$ cat config.mk
export PLATFORM = asap7
export DESIGN_NAME = uart_tx_arbiter_flat
export DESIGN_NICKNAME = d
export VERILOG_FILES = /design/src/rtl/uart_tx_arbiter_if.sv /design/src/rtl/uart_tx_arbiter.sv /design/src/flat_wrapper.sv
export SDC_FILE = /design/constraint.sdc
export NUM_CORES = 1
export LEC_CHECK = 0
export BUFFER_PORTS_ARGS = -buffer_cell BUFx2_ASAP7_75t_R
export CORE_ASPECT_RATIO = 0.9
export CORE_MARGIN = 1.5
export CORE_UTILIZATION = 35
export CORNER = WC
export CTS_BUF_LIST = BUFx8_ASAP7_75t_R
export CTS_CLUSTER_SIZE = 28
export DETAILED_ROUTE_END_ITERATION = 8
export GPL_TIMING_DRIVEN = 1
export SLEW_MARGIN = 20
export SYNTH_ARGS = -nofsm -noshare
export SYNTH_HDL_FRONTEND = slang
export SYNTH_SLANG_ARGS = --single-unit
$ cat constraint.sdc
# times in ps, capacitances in fF
create_clock -name clock -period 480 [get_ports clock]
set_input_delay 96 -clock clock [delete_from_list [all_inputs] [get_ports clock]]
set_output_delay 96 -clock clock [all_outputs]
set_load 3 [all_outputs]
$ cat src/rtl/uart_tx_arbiter_if.sv
`default_nettype none
// ============================================================================
//  Module   : uart_tx_arbiter_if
//  Purpose  : Bundles the requester-side and transmitter-side handshakes of
//             uart_tx_arbiter into one interface.
//  Signals  : i_req_valid/i_req_data/i_req_last  requester byte stream
//             o_req_ready                        per-requester accept
//             o_tx_data/o_tx_req/i_tx_cts        transmitter byte handshake
//             o_grant/o_busy/o_msg_count         status
//             o_timeout                          stalled-message abort pulse
//  Modports : slave  - the arbiter (drives the o_* signals)
//             master - the surrounding logic (drives the i_* signals)
//  Revision : 1.0 - initial release
// ============================================================================
interface uart_tx_arbiter_if #(
  parameter int NUM_REQ = 2
);
  logic [NUM_REQ-1:0]   i_req_valid;
  logic [8*NUM_REQ-1:0] i_req_data;
  logic [NUM_REQ-1:0]   i_req_last;
  logic [NUM_REQ-1:0]   o_req_ready;
  logic [7:0]           o_tx_data;
  logic                 o_tx_req;
  logic                 i_tx_cts;
  logic [NUM_REQ-1:0]   o_grant;
  logic                 o_busy;
  logic [15:0]          o_msg_count;
  logic                 o_timeout;

  modport slave (
    input  i_req_valid, i_req_data, i_req_last, i_tx_cts,
    output o_req_ready, o_tx_data, o_tx_req, o_grant, o_busy, o_msg_count, o_timeout
  );

  modport master (
    output i_req_valid, i_req_data, i_req_last, i_tx_cts,
    input  o_req_ready, o_tx_data, o_tx_req, o_grant, o_busy, o_msg_count, o_timeout
  );
endinterface
`default_nettype wire

$ cat src/rtl/uart_tx_arbiter.sv
`default_nettype none
// ============================================================================
//  Module   : uart_tx_arbiter
//  Purpose  : Shares one byte transmitter between NUM_REQ message sources.
//             Round-robin grant, held for a whole message so messages never
//             interleave. A one-byte holding register decouples the
//             requester handshake from the transmitter handshake.
//  Ports    : clock  - system clock
//             rst_n  - asynchronous, active-low reset
//             bus    - uart_tx_arbiter_if.slave (requester + transmitter side)
//  Params   : NUM_REQ        - requester count, 1..8
//             TIMEOUT_CYCLES - FETCH stall limit (>= 2), used with the macro
//  Option   : define UART_ARB_TIMEOUT_EN to abort a message whose owner stops
//             presenting bytes for TIMEOUT_CYCLES cycles (o_timeout pulses).
//  Revision : 1.0 - initial release
// ============================================================================
module uart_tx_arbiter #(
  parameter int NUM_REQ        = 2,
  parameter int TIMEOUT_CYCLES = 1024
) (
  input  logic             clock,
  input  logic             rst_n,
  uart_tx_arbiter_if.slave bus
);

  localparam int IDX_W = (NUM_REQ > 1) ? $clog2(NUM_REQ) : 1;

  // Elaboration-time guards on the configuration.
  if ((NUM_REQ < 1) || (NUM_REQ > 8)) begin : g_bad_num_req
    $error("uart_tx_arbiter: NUM_REQ must be in 1..8");
  end
  if (TIMEOUT_CYCLES < 2) begin : g_bad_timeout
    $error("uart_tx_arbiter: TIMEOUT_CYCLES must be at least 2");
  end

  typedef enum logic [1:0] {
    ST_IDLE  = 2'd0,
    ST_FETCH = 2'd1,
    ST_SEND  = 2'd2
  } state_t;

  state_t             state_q,     state_d;
  logic [NUM_REQ-1:0] grant_q,     grant_d;
  logic [IDX_W-1:0]   ptr_q,       ptr_d;
  logic [7:0]         hold_data_q, hold_data_d;
  logic               hold_last_q, hold_last_d;
  logic [15:0]        msg_count_q, msg_count_d;

`ifdef UART_ARB_TIMEOUT_EN
  localparam int TO_W = (TIMEOUT_CYCLES > 2) ? $clog2(TIMEOUT_CYCLES) : 1;
  logic [TO_W-1:0]    to_cnt_q,    to_cnt_d;
  logic               timeout_q,   timeout_d;
`endif

  // --------------------------------------------------------------------------
  // Round-robin search. Doubling the valid vector and shifting by ptr puts
  // requester (ptr+i) mod NUM_REQ at bit i, so the lowest set bit wins.
  // --------------------------------------------------------------------------
  logic [2*NUM_REQ-1:0] w_dbl;
  logic [2*NUM_REQ-1:0] w_rot;
  logic                 w_any_valid;
  logic [IDX_W-1:0]     w_winner;

  always_comb begin
    w_dbl       = {bus.i_req_valid, bus.i_req_valid};
    w_rot       = w_dbl >> ptr_q;
    w_any_valid = 1'b0;
    w_winner    = '0;
    for (int i = NUM_REQ - 1; i >= 0; i--) begin
      if (w_rot[i]) begin
        w_any_valid = 1'b1;
        w_winner    = IDX_W'((int'(ptr_q) + i) % NUM_REQ);
      end
    end
  end

  // --------------------------------------------------------------------------
  // Granted requester's stream, and the pointer value one past the owner.
  // Only the owner's valid/data/last are ever looked at.
  // --------------------------------------------------------------------------
  logic             w_sel_valid;
  logic             w_sel_last;
  logic [7:0]       w_sel_data;
  logic [IDX_W-1:0] w_next_ptr;

  always_comb begin
    w_sel_valid = 1'b0;
    w_sel_last  = 1'b0;
    w_sel_data  = 8'h00;
    w_next_ptr  = ptr_q;
    for (int k = 0; k < NUM_REQ; k++) begin
      if (grant_q[k]) begin
        w_sel_valid = bus.i_req_valid[k];
        w_sel_last  = bus.i_req_last[k];
        w_sel_data  = bus.i_req_data[8*k +: 8];
        w_next_ptr  = IDX_W'((k + 1) % NUM_REQ);
      end
    end
  end

  // --------------------------------------------------------------------------
  // Next-state logic
  // --------------------------------------------------------------------------
  always_comb begin
    state_d     = state_q;
    grant_d     = grant_q;
    ptr_d       = ptr_q;
    hold_data_d = hold_data_q;
    hold_last_d = hold_last_q;
    msg_count_d = msg_count_q;
`ifdef UART_ARB_TIMEOUT_EN
    to_cnt_d    = to_cnt_q;
    timeout_d   = 1'b0;
`endif

    case (state_q)
      ST_IDLE: begin
        if (w_any_valid) begin
          state_d  = ST_FETCH;
          grant_d  = NUM_REQ'(1) << w_winner;
`ifdef UART_ARB_TIMEOUT_EN
          to_cnt_d = '0;
`endif
        end
      end

      ST_FETCH: begin
        if (w_sel_valid) begin
          hold_data_d = w_sel_data;
          hold_last_d = w_sel_last;
          state_d     = ST_SEND;
        end
`ifdef UART_ARB_TIMEOUT_EN
        else if (to_cnt_q == TO_W'(TIMEOUT_CYCLES - 1)) begin
          // Owner went quiet too long: drop the message uncounted.
          state_d   = ST_IDLE;
          grant_d   = '0;
          ptr_d     = w_next_ptr;
          timeout_d = 1'b1;
        end else begin
          to_cnt_d = to_cnt_q + TO_W'(1);
        end
`endif
      end

      ST_SEND: begin
        if (bus.i_tx_cts) begin
          if (hold_last_q) begin
            state_d     = ST_IDLE;
            grant_d     = '0;
            ptr_d       = w_next_ptr;
            msg_count_d = msg_count_q + 16'd1;
          end else begin
            state_d  = ST_FETCH;
`ifdef UART_ARB_TIMEOUT_EN
            to_cnt_d = '0;
`endif
          end
        end
      end

      default: begin
        state_d = ST_IDLE;
        grant_d = '0;
      end
    endcase
  end

  // --------------------------------------------------------------------------
  // State registers
  // --------------------------------------------------------------------------
  always_ff @(posedge clock or negedge rst_n) begin
    if (!rst_n) begin
      state_q     <= ST_IDLE;
      grant_q     <= '0;
      ptr_q       <= '0;
      hold_data_q <= 8'h00;
      hold_last_q <= 1'b0;
      msg_count_q <= 16'd0;
`ifdef UART_ARB_TIMEOUT_EN
      to_cnt_q    <= '0;
      timeout_q   <= 1'b0;
`endif
    end else begin
      state_q     <= state_d;
      grant_q     <= grant_d;
      ptr_q       <= ptr_d;
      hold_data_q <= hold_data_d;
      hold_last_q <= hold_last_d;
      msg_count_q <= msg_count_d;
`ifdef UART_ARB_TIMEOUT_EN
      to_cnt_q    <= to_cnt_d;
      timeout_q   <= timeout_d;
`endif
    end
  end

  // --------------------------------------------------------------------------
  // Outputs are decoded straight from registers.
  // --------------------------------------------------------------------------
  assign bus.o_tx_req    = (state_q == ST_SEND);
  assign bus.o_tx_data   = hold_data_q;
  assign bus.o_req_ready = (state_q == ST_FETCH) ? grant_q : '0;
  assign bus.o_grant     = grant_q;
  assign bus.o_busy      = (state_q != ST_IDLE);
  assign bus.o_msg_count = msg_count_q;
`ifdef UART_ARB_TIMEOUT_EN
  assign bus.o_timeout   = timeout_q;
`else
  assign bus.o_timeout   = 1'b0;
`endif

endmodule
`default_nettype wire

$ cat src/flat_wrapper.sv
// flat-port wrapper written by rule: the top's interface ports become plain ports
module uart_tx_arbiter_flat 
#(
  parameter int NUM_REQ        = 2,
  parameter int TIMEOUT_CYCLES = 1024
)
  (clock, rst_n, bus_i_req_valid, bus_i_req_data, bus_i_req_last, bus_i_tx_cts, bus_o_req_ready, bus_o_tx_data, bus_o_tx_req, bus_o_grant, bus_o_busy, bus_o_msg_count, bus_o_timeout);
  uart_tx_arbiter_if #(.NUM_REQ(NUM_REQ)) bus_i ();
  input  logic clock;
  input  logic rst_n;
  input wire logic [$bits(bus_i.i_req_valid)-1:0] bus_i_req_valid;
  input wire logic [$bits(bus_i.i_req_data)-1:0] bus_i_req_data;
  input wire logic [$bits(bus_i.i_req_last)-1:0] bus_i_req_last;
  input wire logic [$bits(bus_i.i_tx_cts)-1:0] bus_i_tx_cts;
  output wire logic [$bits(bus_i.o_req_ready)-1:0] bus_o_req_ready;
  output wire logic [$bits(bus_i.o_tx_data)-1:0] bus_o_tx_data;
  output wire logic [$bits(bus_i.o_tx_req)-1:0] bus_o_tx_req;
  output wire logic [$bits(bus_i.o_grant)-1:0] bus_o_grant;
  output wire logic [$bits(bus_i.o_busy)-1:0] bus_o_busy;
  output wire logic [$bits(bus_i.o_msg_count)-1:0] bus_o_msg_count;
  output wire logic [$bits(bus_i.o_timeout)-1:0] bus_o_timeout;
  assign bus_i.i_req_valid = bus_i_req_valid;
  assign bus_i.i_req_data = bus_i_req_data;
  assign bus_i.i_req_last = bus_i_req_last;
  assign bus_i.i_tx_cts = bus_i_tx_cts;
  assign bus_o_req_ready = bus_i.o_req_ready;
  assign bus_o_tx_data = bus_i.o_tx_data;
  assign bus_o_tx_req = bus_i.o_tx_req;
  assign bus_o_grant = bus_i.o_grant;
  assign bus_o_busy = bus_i.o_busy;
  assign bus_o_msg_count = bus_i.o_msg_count;
  assign bus_o_timeout = bus_i.o_timeout;
  uart_tx_arbiter #(.NUM_REQ(NUM_REQ), .TIMEOUT_CYCLES(TIMEOUT_CYCLES)) u_core (.clock(clock), .rst_n(rst_n), .bus(bus_i));
endmodule
Yosys cells after proc, flatten, opt, wreduce, memory -nomap -nowiden
Index checks and enable logic that the tools add are counted.

Magnitude comparators: 0. Div/mod/pow operators: 0. Multipliers: 0. Equality and inequality tests: 6. Add/subtract/negate cells: 2. Shift-type cells: 2. Mux-type cells: 22. Reduce and logical (&&, ||, !) cells: 8. Bitwise gates (word level): 1.

Operators with widths (number): adder 16 x 1 -> 16 bit (second input constant) (1); two-way mux 8 bit (2); two-way mux 2 bit (7); one-hot mux 2 bit (3 select lines) (2); two-way mux 1 bit (11); AND reduction 4 bit (2); != test 2 x 1 -> 1 bit (second input constant) (3); AND reduction 3 bit (2); nonzero test 2 bit (2); >> shifter 4 x 1 -> 2 bit (1); == test 2 x 1 -> 1 bit (second input constant) (1); == test 2 bit (second input constant) (1); logical NOT 2 bit (1); != test 2 bit (second input constant) (1); AND reduction 2 bit (1); << shifter 1 x 1 -> 2 bit (first input constant) (1); adder 1 bit (second input constant) (1); NOT 1 bit (1).

Bits in read-only memories: 0. Bits in latches: 0. Output and inout port bits: 31. Memories kept: 0. Bits in writable memories: 0. Register bits: 30. Logic and storage cells: 47.

Depth between registers and ports, before layout
Gate-level depths: netlist of run 1.

Depth after elaboration: 6. Depth in mapped cells: 5. Mapped depth without buffers: 4.

Worst setup path after synthesis of run 1
No wires, ideal clock.

Path kind: register to register. From: reg u_core.state_q[1]. To: reg u_core.msg_count_q[8], in the netlist u_core.bus.o_msg_count[8]. Buffers on the path: 1. Path slack: 104.6 ps. Clock period less this slack: 375.4 ps. Setup time: 39.7 ps. Arrival: 335.7 ps. Cell stages (with the launch flop): 6. Path through: DFFASRHQNx1 INVx3 AND5x2 BUFx6f AND4x1 XNOR2x1.

Cells in the longest elaborated chain, start to end: 2.

RTL lines: from (decl) (RTL line uart_tx_arbiter.sv:42) `state_t state_q, state_d;`; from (signal assigned) (RTL line uart_tx_arbiter.sv:185) `state_q <= state_d;`; == test 2 bit (RTL line uart_tx_arbiter.sv:116) `case (state_q)`; AND reduction 3 bit (no line); to (signal assigned) (RTL line uart_tx_arbiter.sv:190) `msg_count_q <= msg_count_d;`; to (decl) (RTL line uart_tx_arbiter.sv:47) `logic [15:0] msg_count_q, msg_count_d;`.

No other way between the ends. A chain may end at the register's enable or synchronous reset.

Worst setup path after layout of run 1
From: reg u_core.grant_q[0], in the netlist u_core.bus.o_grant[0]. To: out bus_o_req_ready[0].

Cells in the longest elaborated chain, start to end: 1.

RTL lines: from (decl) (RTL line uart_tx_arbiter.sv:43) `logic [NUM_REQ-1:0] grant_q, grant_d;`; from (signal assigned) (RTL line uart_tx_arbiter.sv:186) `grant_q <= grant_d;`; two-way mux 2 bit (RTL line uart_tx_arbiter.sv:203) `assign bus.o_req_ready = (state_q == ST_FETCH) ? grant_q : '0;`; to (decl) (RTL line flat_wrapper.sv:15) `output wire logic [$bits(bus_i.o_req_ready)-1:0] bus_o_req_ready;`.

No other way between the ends.

==> flow_summary.toml, run 1 <==
[floorplanning]
die-area_um2 = 130
die_w_um = 11.9
ios = 54
num_rows = 29
start_util_pct = 35.9
die_h_um = 11.0
coreArea_um2 = 68.9

[routing]
dr.pass1.iters = 4
ant_nets = 0
drt_iter0_markers = 44
dr_total_vias = 1822
wl_m3_um = 228
via_per_inst = 5.77
drt-m2-wl_um = 183
dr_wl_m4_um = 33
drc = 0
routed_wl_um = 505
wl_per_cell_um = 1.60

[sta]
relSlewSlack_pct = 36.8
finalSetupViolCount = 0
period_share_pct = 90.0
timing.hold.ws_ps = 65.9
worstMarginPinSlew_ps = 202
hold_viol_final = 0
finalMaxSlewViolations = 0
skew_ps = 2.67
period_minus_slack_ps = 432
fin_tns_setup_ps = 0
rsz0062_at_grt = "no"
fmax_ghz = 2.31

[synth]
synth.avg_cell_area_um2 = 0.141
ys_warn_count = 1
yosys.area.top_type = "DFFASRHQNx1"
synth.yosys.seq_area_share_pct = 45.9
synth-seq-cells = 30
yosysUniqueCellTypes = 28
ys_top_cells_by_area = "DFFASRHQNx1, XNOR2x2, INVx1"
synthCells = 175
synth.most_common_cell = "INVx1"
postSynth.asyncResetShare_pct = 100
synth.top_cell.area_share_pct = 45.9
synth.cell_area_um2 = 24.8
synth_ff_type = "DFFASRHQNx1"
yosys-top-cells-count = "INVx1, DFFASRHQNx1, AO21x1"

[critical_path]
reg2reg_depth = 4
startpoint = "u_core.bus.o_grant[0]$_DFFE_PN0P_"
rrSetupSlack_ps = 91
crit_path_end = "bus_o_req_ready[0]"
worstPathArrival_ps = 336
crit_path_end_kind = "output port"
timing.rr.end = "u_core.bus.o_msg_count[14]$_DFFE_PN0P_"
worstPathRequired_ps = 384
reg2reg_from = "u_core.hold_last_q$_DFFE_PN0P_"
critPathMaxFanout = 12
crit_type = "reg -> out"
crit_path_start_kind = "flop"

[place]
place_area_um2 = 31.0
place_congestion = 0.535
post-dp-hpwl_um = 399
port_buffers = 52

[grt]
grt_pass1_wl_um = 807
grt_busiest_layer = "M2"
grt_max_degree = 31
gr-total-overflow = 0
use_m4_pct = 2.02
grt.total_usage_pct = 4.88
grt_pass1_vias = 1718
grt_use_m3_pct = 8.26
m2_usage_pct = 10.3

[cts]
clock_path_buffers = 2
post_cts_resized = 0
cts_tree = "built"
clockRootBuffer = "BUFx8"
cts_max_level = 2
cts_buffers = 5
cts.sinks = 30
cts_setup_buffers = 0
path_clk_slew_ps = 20
cts_hold_buffers = 0
clk_latency_ps = 65

[outcome]
status = "completed"

[pwr]
power_density_nw_per_um2 = 9640
ir_drop_uv = 1990
p_leak_nw = 316

[finish]
final_core_util_pct = 47.0
area_growth_syn_to_layout_pct = 30.9
antennaDiodeCount = 0
drive_gt1_share_pct = 38.8
n_fill_cell = 402
layout.nets = 280
fin_area_um2 = 32.4

[job]
cap_violations = 0

[hold_path]
hold_class = "in -> async"
==> final cells by class <==
type                            count  area [um2]  area share (%)
Timing Repair Buffer               55        4.01            12.4
Clock buffer                        8        1.40            4.32
Sequential cell                    30        11.4            35.1
Tap cell                           58        1.69            5.22
Inverter                           36        1.62            5.00
Tie cell                           31        1.36            4.19
Multi-Input combinational cell     98        10.9            33.8
==> critical path: stages (launching register included) <==
cell and delay, ps:
DFFASRHQNx1 107, INVx1 73, AND3x1 52, BUFx2 37
==> routing by layer <==
metal  share of wire (%)  up-vias
M1                     -      710
M2                    36      957
M3                    45      105
M4                   6.5       50
M5                    12        0
M6                     0        0
M7                     0        -
==> layout by cell type (no fill, tap or decap), drive strengths merged <==
cell type   n
NAND2       3
OA21       11
BUF        63
AO32        2
AO21       13
AND4        4
AND5        5
AND2        2
NOR2        7
TIEHI      30
OAI21       1
AOI22       1
XNOR2      13
OR4         2
INV        36
AND3        7
OA211       1
OR3         3
DFFASRHQN  30
OR2        10
TIELO       1
AO221       9
AOI21       4
==> registers in the layout (all words and copies together) (netlist names) <==
| register | cells |
|---|---|
| u_core.bus.o_tx_data | 8 |
| u_core.ptr_q | 1 |
| u_core.bus.o_grant | 2 |
| u_core.bus.o_msg_count | 16 |
| u_core.hold_last_q | 1 |
| u_core.state_q | 2 |
==> worst min-delay path by stage <==
stage | start | to | slack, ps | depth (start not counted)
2_1_floorplan | rst_n | u_core.bus.o_grant[0]$_DFFE_PN0P_ | 68 | 0
3_3_place_gp | u_core.bus.o_msg_count[15]$_DFFE_PN0P_ | u_core.bus.o_msg_count[15]$_DFFE_PN0P_ | 86 | 1
3_5_place_dp | u_core.bus.o_msg_count[15]$_DFFE_PN0P_ | u_core.bus.o_msg_count[15]$_DFFE_PN0P_ | 87 | 1
4_1_cts | rst_n | u_core.bus.o_tx_data[4]$_DFFE_PN0P_ | 72 | 1
5_1_grt | rst_n | u_core.bus.o_tx_data[4]$_DFFE_PN0P_ | 72 | 1
6_report | rst_n | u_core.bus.o_tx_data[4]$_DFFE_PN0P_ | 66 | 1
==> power breakdown <==
part | switching, mW | internal [mW] | leakage [nW] | total, mW
registers | 0.0119 | 0.0847 | 81.1 | 0.0967
clock network | 0.0200 | 0.0439 | 26.4 | 0.0640
logic | 0.0828 | 0.0687 | 209 | 0.152
==> stage by stage <==
stage / worst slack [ps] / total power, mW / std cells
after floorplan: 105 / 0.217 / 204
after global placement: 95.8 / 0.251 / 308
after detailed placement: 91.8 / 0.251 / 308
after CTS: 46.7 / 0.316 / 316
after global routing: 33.7 / 0.327 / 316
final: 48.0 / 0.312 / 316
==> logic make-up (layout without fill, tap and decap cells) <==
group,count (synthesis),in the layout,share of synthesized area (%)
DFF,30,30,45.9
buffers and inverters,45,99,9.48
xor gates and xnor gates,13,13,8.60
and+or+nand+nor,43,43,16.8
AOI/OAI and AO/OA,42,42,18.8
other,2,31,0.353
Power figures use the tool's default switching activity.
==> run 2: changes to the inputs <==
--- a/config.mk
+++ b/config.mk
@@ -10,7 +10,7 @@
 export CORE_MARGIN = 1.5
 export CORE_UTILIZATION = 35
 export CORNER = WC
-export CTS_BUF_LIST = BUFx8_ASAP7_75t_R
+export CTS_BUF_LIST = BUFx16f_ASAP7_75t_R
 export CTS_CLUSTER_SIZE = 28
 export DETAILED_ROUTE_END_ITERATION = 8
 export GPL_TIMING_DRIVEN = 1
==> run 2 against run 1 <==
  * Combinational power barely moved
  * Via count rose by 2.1%
  * Clock-buffer cell count fell by 3
  * Global-route usage barely moved
  * Routed wire length rose by 2.2%
  * Sequential share of layout area fell by 0.41 points
  * Design area rose by 1.2%
  * Critical path type unchanged
  * Largest cell class unchanged
==> flow_summary.toml, run 2 (synthesized netlist as in run 1, its figures left out) <==
[sta]
period_minus_slack_ps = 417
fin_tns_setup_ps = 0
worstMarginPinSlew_ps = 200
finalMaxSlewViolations = 0
relSlewSlack_pct = 37.5
hold_viol_final = 0
timing.hold.ws_ps = 79.7
skew_ps = 2.94
fmax_ghz = 2.40
period_share_pct = 86.9
finalSetupViolCount = 0
rsz0062_at_grt = "no"

[cts]
path_clk_slew_ps = 14
post_cts_resized = 0
cts_tree = "built"
clk_latency_ps = 55
clock_path_buffers = 2
cts_hold_buffers = 0
clockRootBuffer = "BUFx16f"
cts_setup_buffers = 0
cts.sinks = 30
cts_buffers = 5
cts_max_level = 2

[routing]
ant_nets = 0
drc = 0
dr.pass1.iters = 2
wl_per_cell_um = 1.63
via_per_inst = 5.89
drt_iter0_markers = 61
dr_total_vias = 1861
routed_wl_um = 516

[critical_path]
critPathMaxFanout = 12
crit_path_start_kind = "flop"
cp.depth = 3
cpPeakStageDelay_ps = 105
reg2reg_depth = 4
worstPathArrival_ps = 321
crit_type = "reg -> out"
crit_family = "buffers and inverters"
path_buf_inv = 2
worstPathRequired_ps = 384
path_cells = "INVx1 > AND3x1 > BUFx2"
cpMaxStageDelayCell = "DFFASRHQNx1"
crit_path_end_kind = "output port"

[pwr]
ir_drop_uv = 2590
power_density_nw_per_um2 = 10100
p_leak_nw = 328

[finish]
antennaDiodeCount = 0
drive_gt1_share_pct = 38.8
final_cell_mix = "BUFx2, INVx1, DFFASRHQNx1, TIEHIx1, AO21x1"
layout_commonest_cell = "BUFx2"
layout.nets = 280
n_fill_cell = 399
area_growth_syn_to_layout_pct = 32.4
fin_area_um2 = 32.8
largest_reg_flops = 16

[grt]
gr-total-overflow = 0
grt_pass1_vias = 1726
grt.total_usage_pct = 4.92
grt_pass1_wl_um = 812
grt_max_degree = 31

[place]
post-dp-hpwl_um = 399
port_buffers = 52
place_area_um2 = 31.0
place_congestion = 0.535

[floorplanning]
start_util_pct = 35.9
die_h_um = 11.0
die-area_um2 = 130
ios = 54
die_w_um = 11.9
num_rows = 29
coreArea_um2 = 68.9

[hold_path]
hold_class = "in -> async"

[outcome]
status = "completed"

[job]
cap_violations = 0
==> run 2: final timing paths <==
check	from	slack, ps	endpoint
max	u_core.bus.o_grant[0]$_DFFE_PN0P_	63	bus_o_req_ready[0]
min	rst_n	80	u_core.bus.o_tx_data[4]$_DFFE_PN0P_
max reg2reg	u_core.hold_last_q$_DFFE_PN0P_	86	u_core.bus.o_msg_count[14]$_DFFE_PN0P_
min reg2reg	u_core.bus.o_msg_count[15]$_DFFE_PN0P_	86	u_core.bus.o_msg_count[15]$_DFFE_PN0P_
max in group asynchronous	rst_n	356	u_core.hold_last_q$_DFFE_PN0P_
min in group clock	u_core.bus.o_msg_count[15]$_DFFE_PN0P_	86	u_core.bus.o_msg_count[15]$_DFFE_PN0P_
==> run 2: metal layers <==
| layer | up-vias | global-route usage [%] | routed length, um |
|---|---|---|---|
| M1 | 710 | - | - |
| M2 | 995 | 10.3 | 188 |
| M3 | 107 | 8.59 | 233 |
| M4 | 49 | 1.56 | 33 |
| M5 | 0 | 4.03 | 60 |
| M6 | 0 | 0 | 0 |
| M7 | - | 0 | 0 |
==> run 2: area by class of cell <==
type	count	area, um2	area share, %
well taps	58	1.69	5.16
clock inverters	3	0.175	0.534
repair buffers	55	4.01	12.2
inverters	36	1.62	4.94
clock buffers	5	1.60	4.89
tie cells	31	1.36	4.14
flip-flops and latches	30	11.4	34.7
multi-input cells	98	10.9	33.4
==> run 2: report_power, final <==
part           total, mW  switching, mW  leakage (nW)  internal, mW
combinational      0.152         0.0831           209        0.0687
clock             0.0830         0.0258          37.5        0.0572
sequential        0.0972         0.0121          81.1        0.0851
==> run 2: worst register-to-register path, stage by stage (launching register included) <==
cell and delay [ps]:
DFFASRHQNx1 100, INVx1 39, AND5x2 103, AND5x1 82, XNOR2x1 35
==> run 2: stage by stage <==
stage	util [%]	instances	power [mW]	setup WS, ps
final	47.6	316	0.332	62.7
after global routing	47.6	316	0.346	47.7
after CTS	47.6	316	0.335	60.4
after detailed placement	45.0	308	0.251	91.8
after global placement	45.0	308	0.251	95.8
after floorplan	-	204	0.217	105
==> run 3: changes to the inputs <==
--- a/config.mk
+++ b/config.mk
@@ -6,7 +6,6 @@
 export NUM_CORES = 1
 export LEC_CHECK = 0
 export BUFFER_PORTS_ARGS = -buffer_cell BUFx2_ASAP7_75t_R
-export CORE_ASPECT_RATIO = 0.9
 export CORE_MARGIN = 1.5
 export CORE_UTILIZATION = 35
 export CORNER = WC
@@ -14,6 +13,7 @@
 export CTS_CLUSTER_SIZE = 28
 export DETAILED_ROUTE_END_ITERATION = 8
 export GPL_TIMING_DRIVEN = 1
+export PLACE_DENSITY = 0.58
 export SLEW_MARGIN = 20
 export SYNTH_ARGS = -nofsm -noshare
 export SYNTH_HDL_FRONTEND = slang
==> run 3 against run 2 <==
  * Sequential share of layout area rose by 0.062 points
  * Final cell count stayed put
  * Combinational power hardly changed
  * Fmax decreased by 0.43%
  * Die area about the same
  * Register-to-register slack got worse by 7 ps
  * Critical path depth unchanged
  * Flip-flop and latch count unchanged
  * Hold slack better by 2.0 ps
  * Critical endpoint unchanged
==> flow_summary.toml, run 3 (synthesized netlist as in run 1, its figures left out) <==
[outcome]
status = "completed"

[routing]
dr.pass1.iters = 4
drc = 0
via_per_inst = 5.97
dr_total_vias = 1887
routed_wl_um = 510
wl_per_cell_um = 1.61
drt_iter0_markers = 93
ant_nets = 0

[critical_path]
crit_path_end = "bus_o_req_ready[0]"
rrSetupSlack_ps = 79
startpoint = "u_core.bus.o_grant[0]$_DFFE_PN0P_"
crit_path_start_kind = "flop"
reg2reg_from = "u_core.state_q[1]$_DFFE_PN0P_"
worstPathRequired_ps = 384
timing.rr.end = "u_core.bus.o_msg_count[14]$_DFFE_PN0P_"
crit_type = "reg -> out"
crit_path_end_kind = "output port"
reg2reg_depth = 4
worstPathArrival_ps = 323
critPathMaxFanout = 12

[cts]
post_cts_resized = 0
cts.sinks = 30
cts_tree = "built"
cts_max_level = 2
clockRootBuffer = "BUFx16f"
cts_hold_buffers = 0
clk_latency_ps = 54
cts_buffers = 5
clock_path_buffers = 2
path_clk_slew_ps = 13
cts_setup_buffers = 0

[pwr]
power_mw = 0.328
p_leak_nw = 326
ir_drop_uv = 3030
power_density_nw_per_um2 = 10000

[grt]
grt_pass1_wl_um = 820
gr-total-overflow = 0
grt.total_usage_pct = 4.84
grt_max_degree = 31
grt_pass1_vias = 1712

[finish]
fin_area_um2 = 32.7
layout_commonest_cell = "BUFx2"
area_growth_syn_to_layout_pct = 32.2
final_cell_mix = "BUFx2, INVx1, DFFASRHQNx1, TIEHIx1, AO21x1"
antennaDiodeCount = 0
largest_reg_flops = 16
drive_gt1_share_pct = 38.3
layout.nets = 280

[sta]
fin_tns_setup_ps = 0
hold_viol_final = 0
worstMarginPinSlew_ps = 199
fmax_ghz = 2.39
period_minus_slack_ps = 419
finalMaxSlewViolations = 0
relSlewSlack_pct = 38.0
skew_ps = 2.97
rsz0062_at_grt = "no"
finalSetupViolCount = 0
period_share_pct = 87.3
timing.hold.ws_ps = 81.7

[floorplanning]
ios = 54
start_util_pct = 36.5
die_w_um = 11.4
coreArea_um2 = 67.8
num_rows = 30
die_h_um = 11.4
die-area_um2 = 130

[place]
place_area_um2 = 31.1
port_buffers = 52
place_congestion = 0.521
post-dp-hpwl_um = 402

[job]
cap_violations = 0

[hold_path]
hold_class = "in -> async"
## run 3: cell types whose count changed in the layout (fill, tap and decap cells not counted), sizes merged
cell and delta:
INV -2
## run 3: per-layer routing
| metal | routed length (um) | vias to the layer above | global-route usage (%) |
|---|---|---|---|
| M5 | 61 | 0 | 3.79 |
| M6 | 0 | 0 | 0 |
| M4 | 47 | 53 | 1.97 |
| M1 | - | 710 | - |
| M2 | 181 | 984 | 9.91 |
| M3 | 220 | 140 | 8.38 |
| M7 | 0 | - | 0 |
## run 3: final cells by class
| cell class | instances | area, um2 |
|---|---|---|
| well taps | 60 | 1.75 |
| clock buffers | 5 | 1.60 |
| multi-input cells | 98 | 10.9 |
| clock inverters | 1 | 0.0583 |
| repair buffers | 55 | 4.01 |
| flip-flops and latches | 30 | 11.4 |
| inverters | 36 | 1.62 |
| tie cells | 31 | 1.36 |
| fillers | 424 | 35.1 |
## run 3: report_power, final
part	total (mW)	leakage (nW)	internal, mW	switching, mW
Sequential	0.0985	81.1	0.0851	0.0133
Combinational	0.150	209	0.0684	0.0816
Clock	0.0795	36.1	0.0563	0.0231
## run 3: critical path, cell delays in order, from the launching register on
cell and delay (ps):
DFFASRHQNx1 105, INVx1 74, AND3x1 53, BUFx2 38
## run 3: worst min path at each step
stage / start / endpoint / slack (ps) / cells past startpoint
floorplan: rst_n / u_core.bus.o_grant[0]$_DFFE_PN0P_ / 68 / 0
global placement: u_core.bus.o_msg_count[15]$_DFFE_PN0P_ / u_core.bus.o_msg_count[15]$_DFFE_PN0P_ / 86 / 1
detailed placement: u_core.bus.o_msg_count[15]$_DFFE_PN0P_ / u_core.bus.o_msg_count[15]$_DFFE_PN0P_ / 87 / 1
CTS: rst_n / u_core.bus.o_msg_count[5]$_DFFE_PN0P_ / 86 / 1
global route: bus_i_req_valid[1] / u_core.bus.o_grant[1]$_DFFE_PN0P_ / 89 / 2
finish: rst_n / u_core.bus.o_msg_count[5]$_DFFE_PN0P_ / 82 / 1
## run 3: through the flow
step,std cells,worst slack (ps),utilization (%)
after global routing,316,47.1,48.3
after detailed placement,310,79.2,45.8
after global placement,310,81.9,45.8
after floorplan,204,105,-
after CTS,316,59.1,48.3
final,316,60.9,48.3
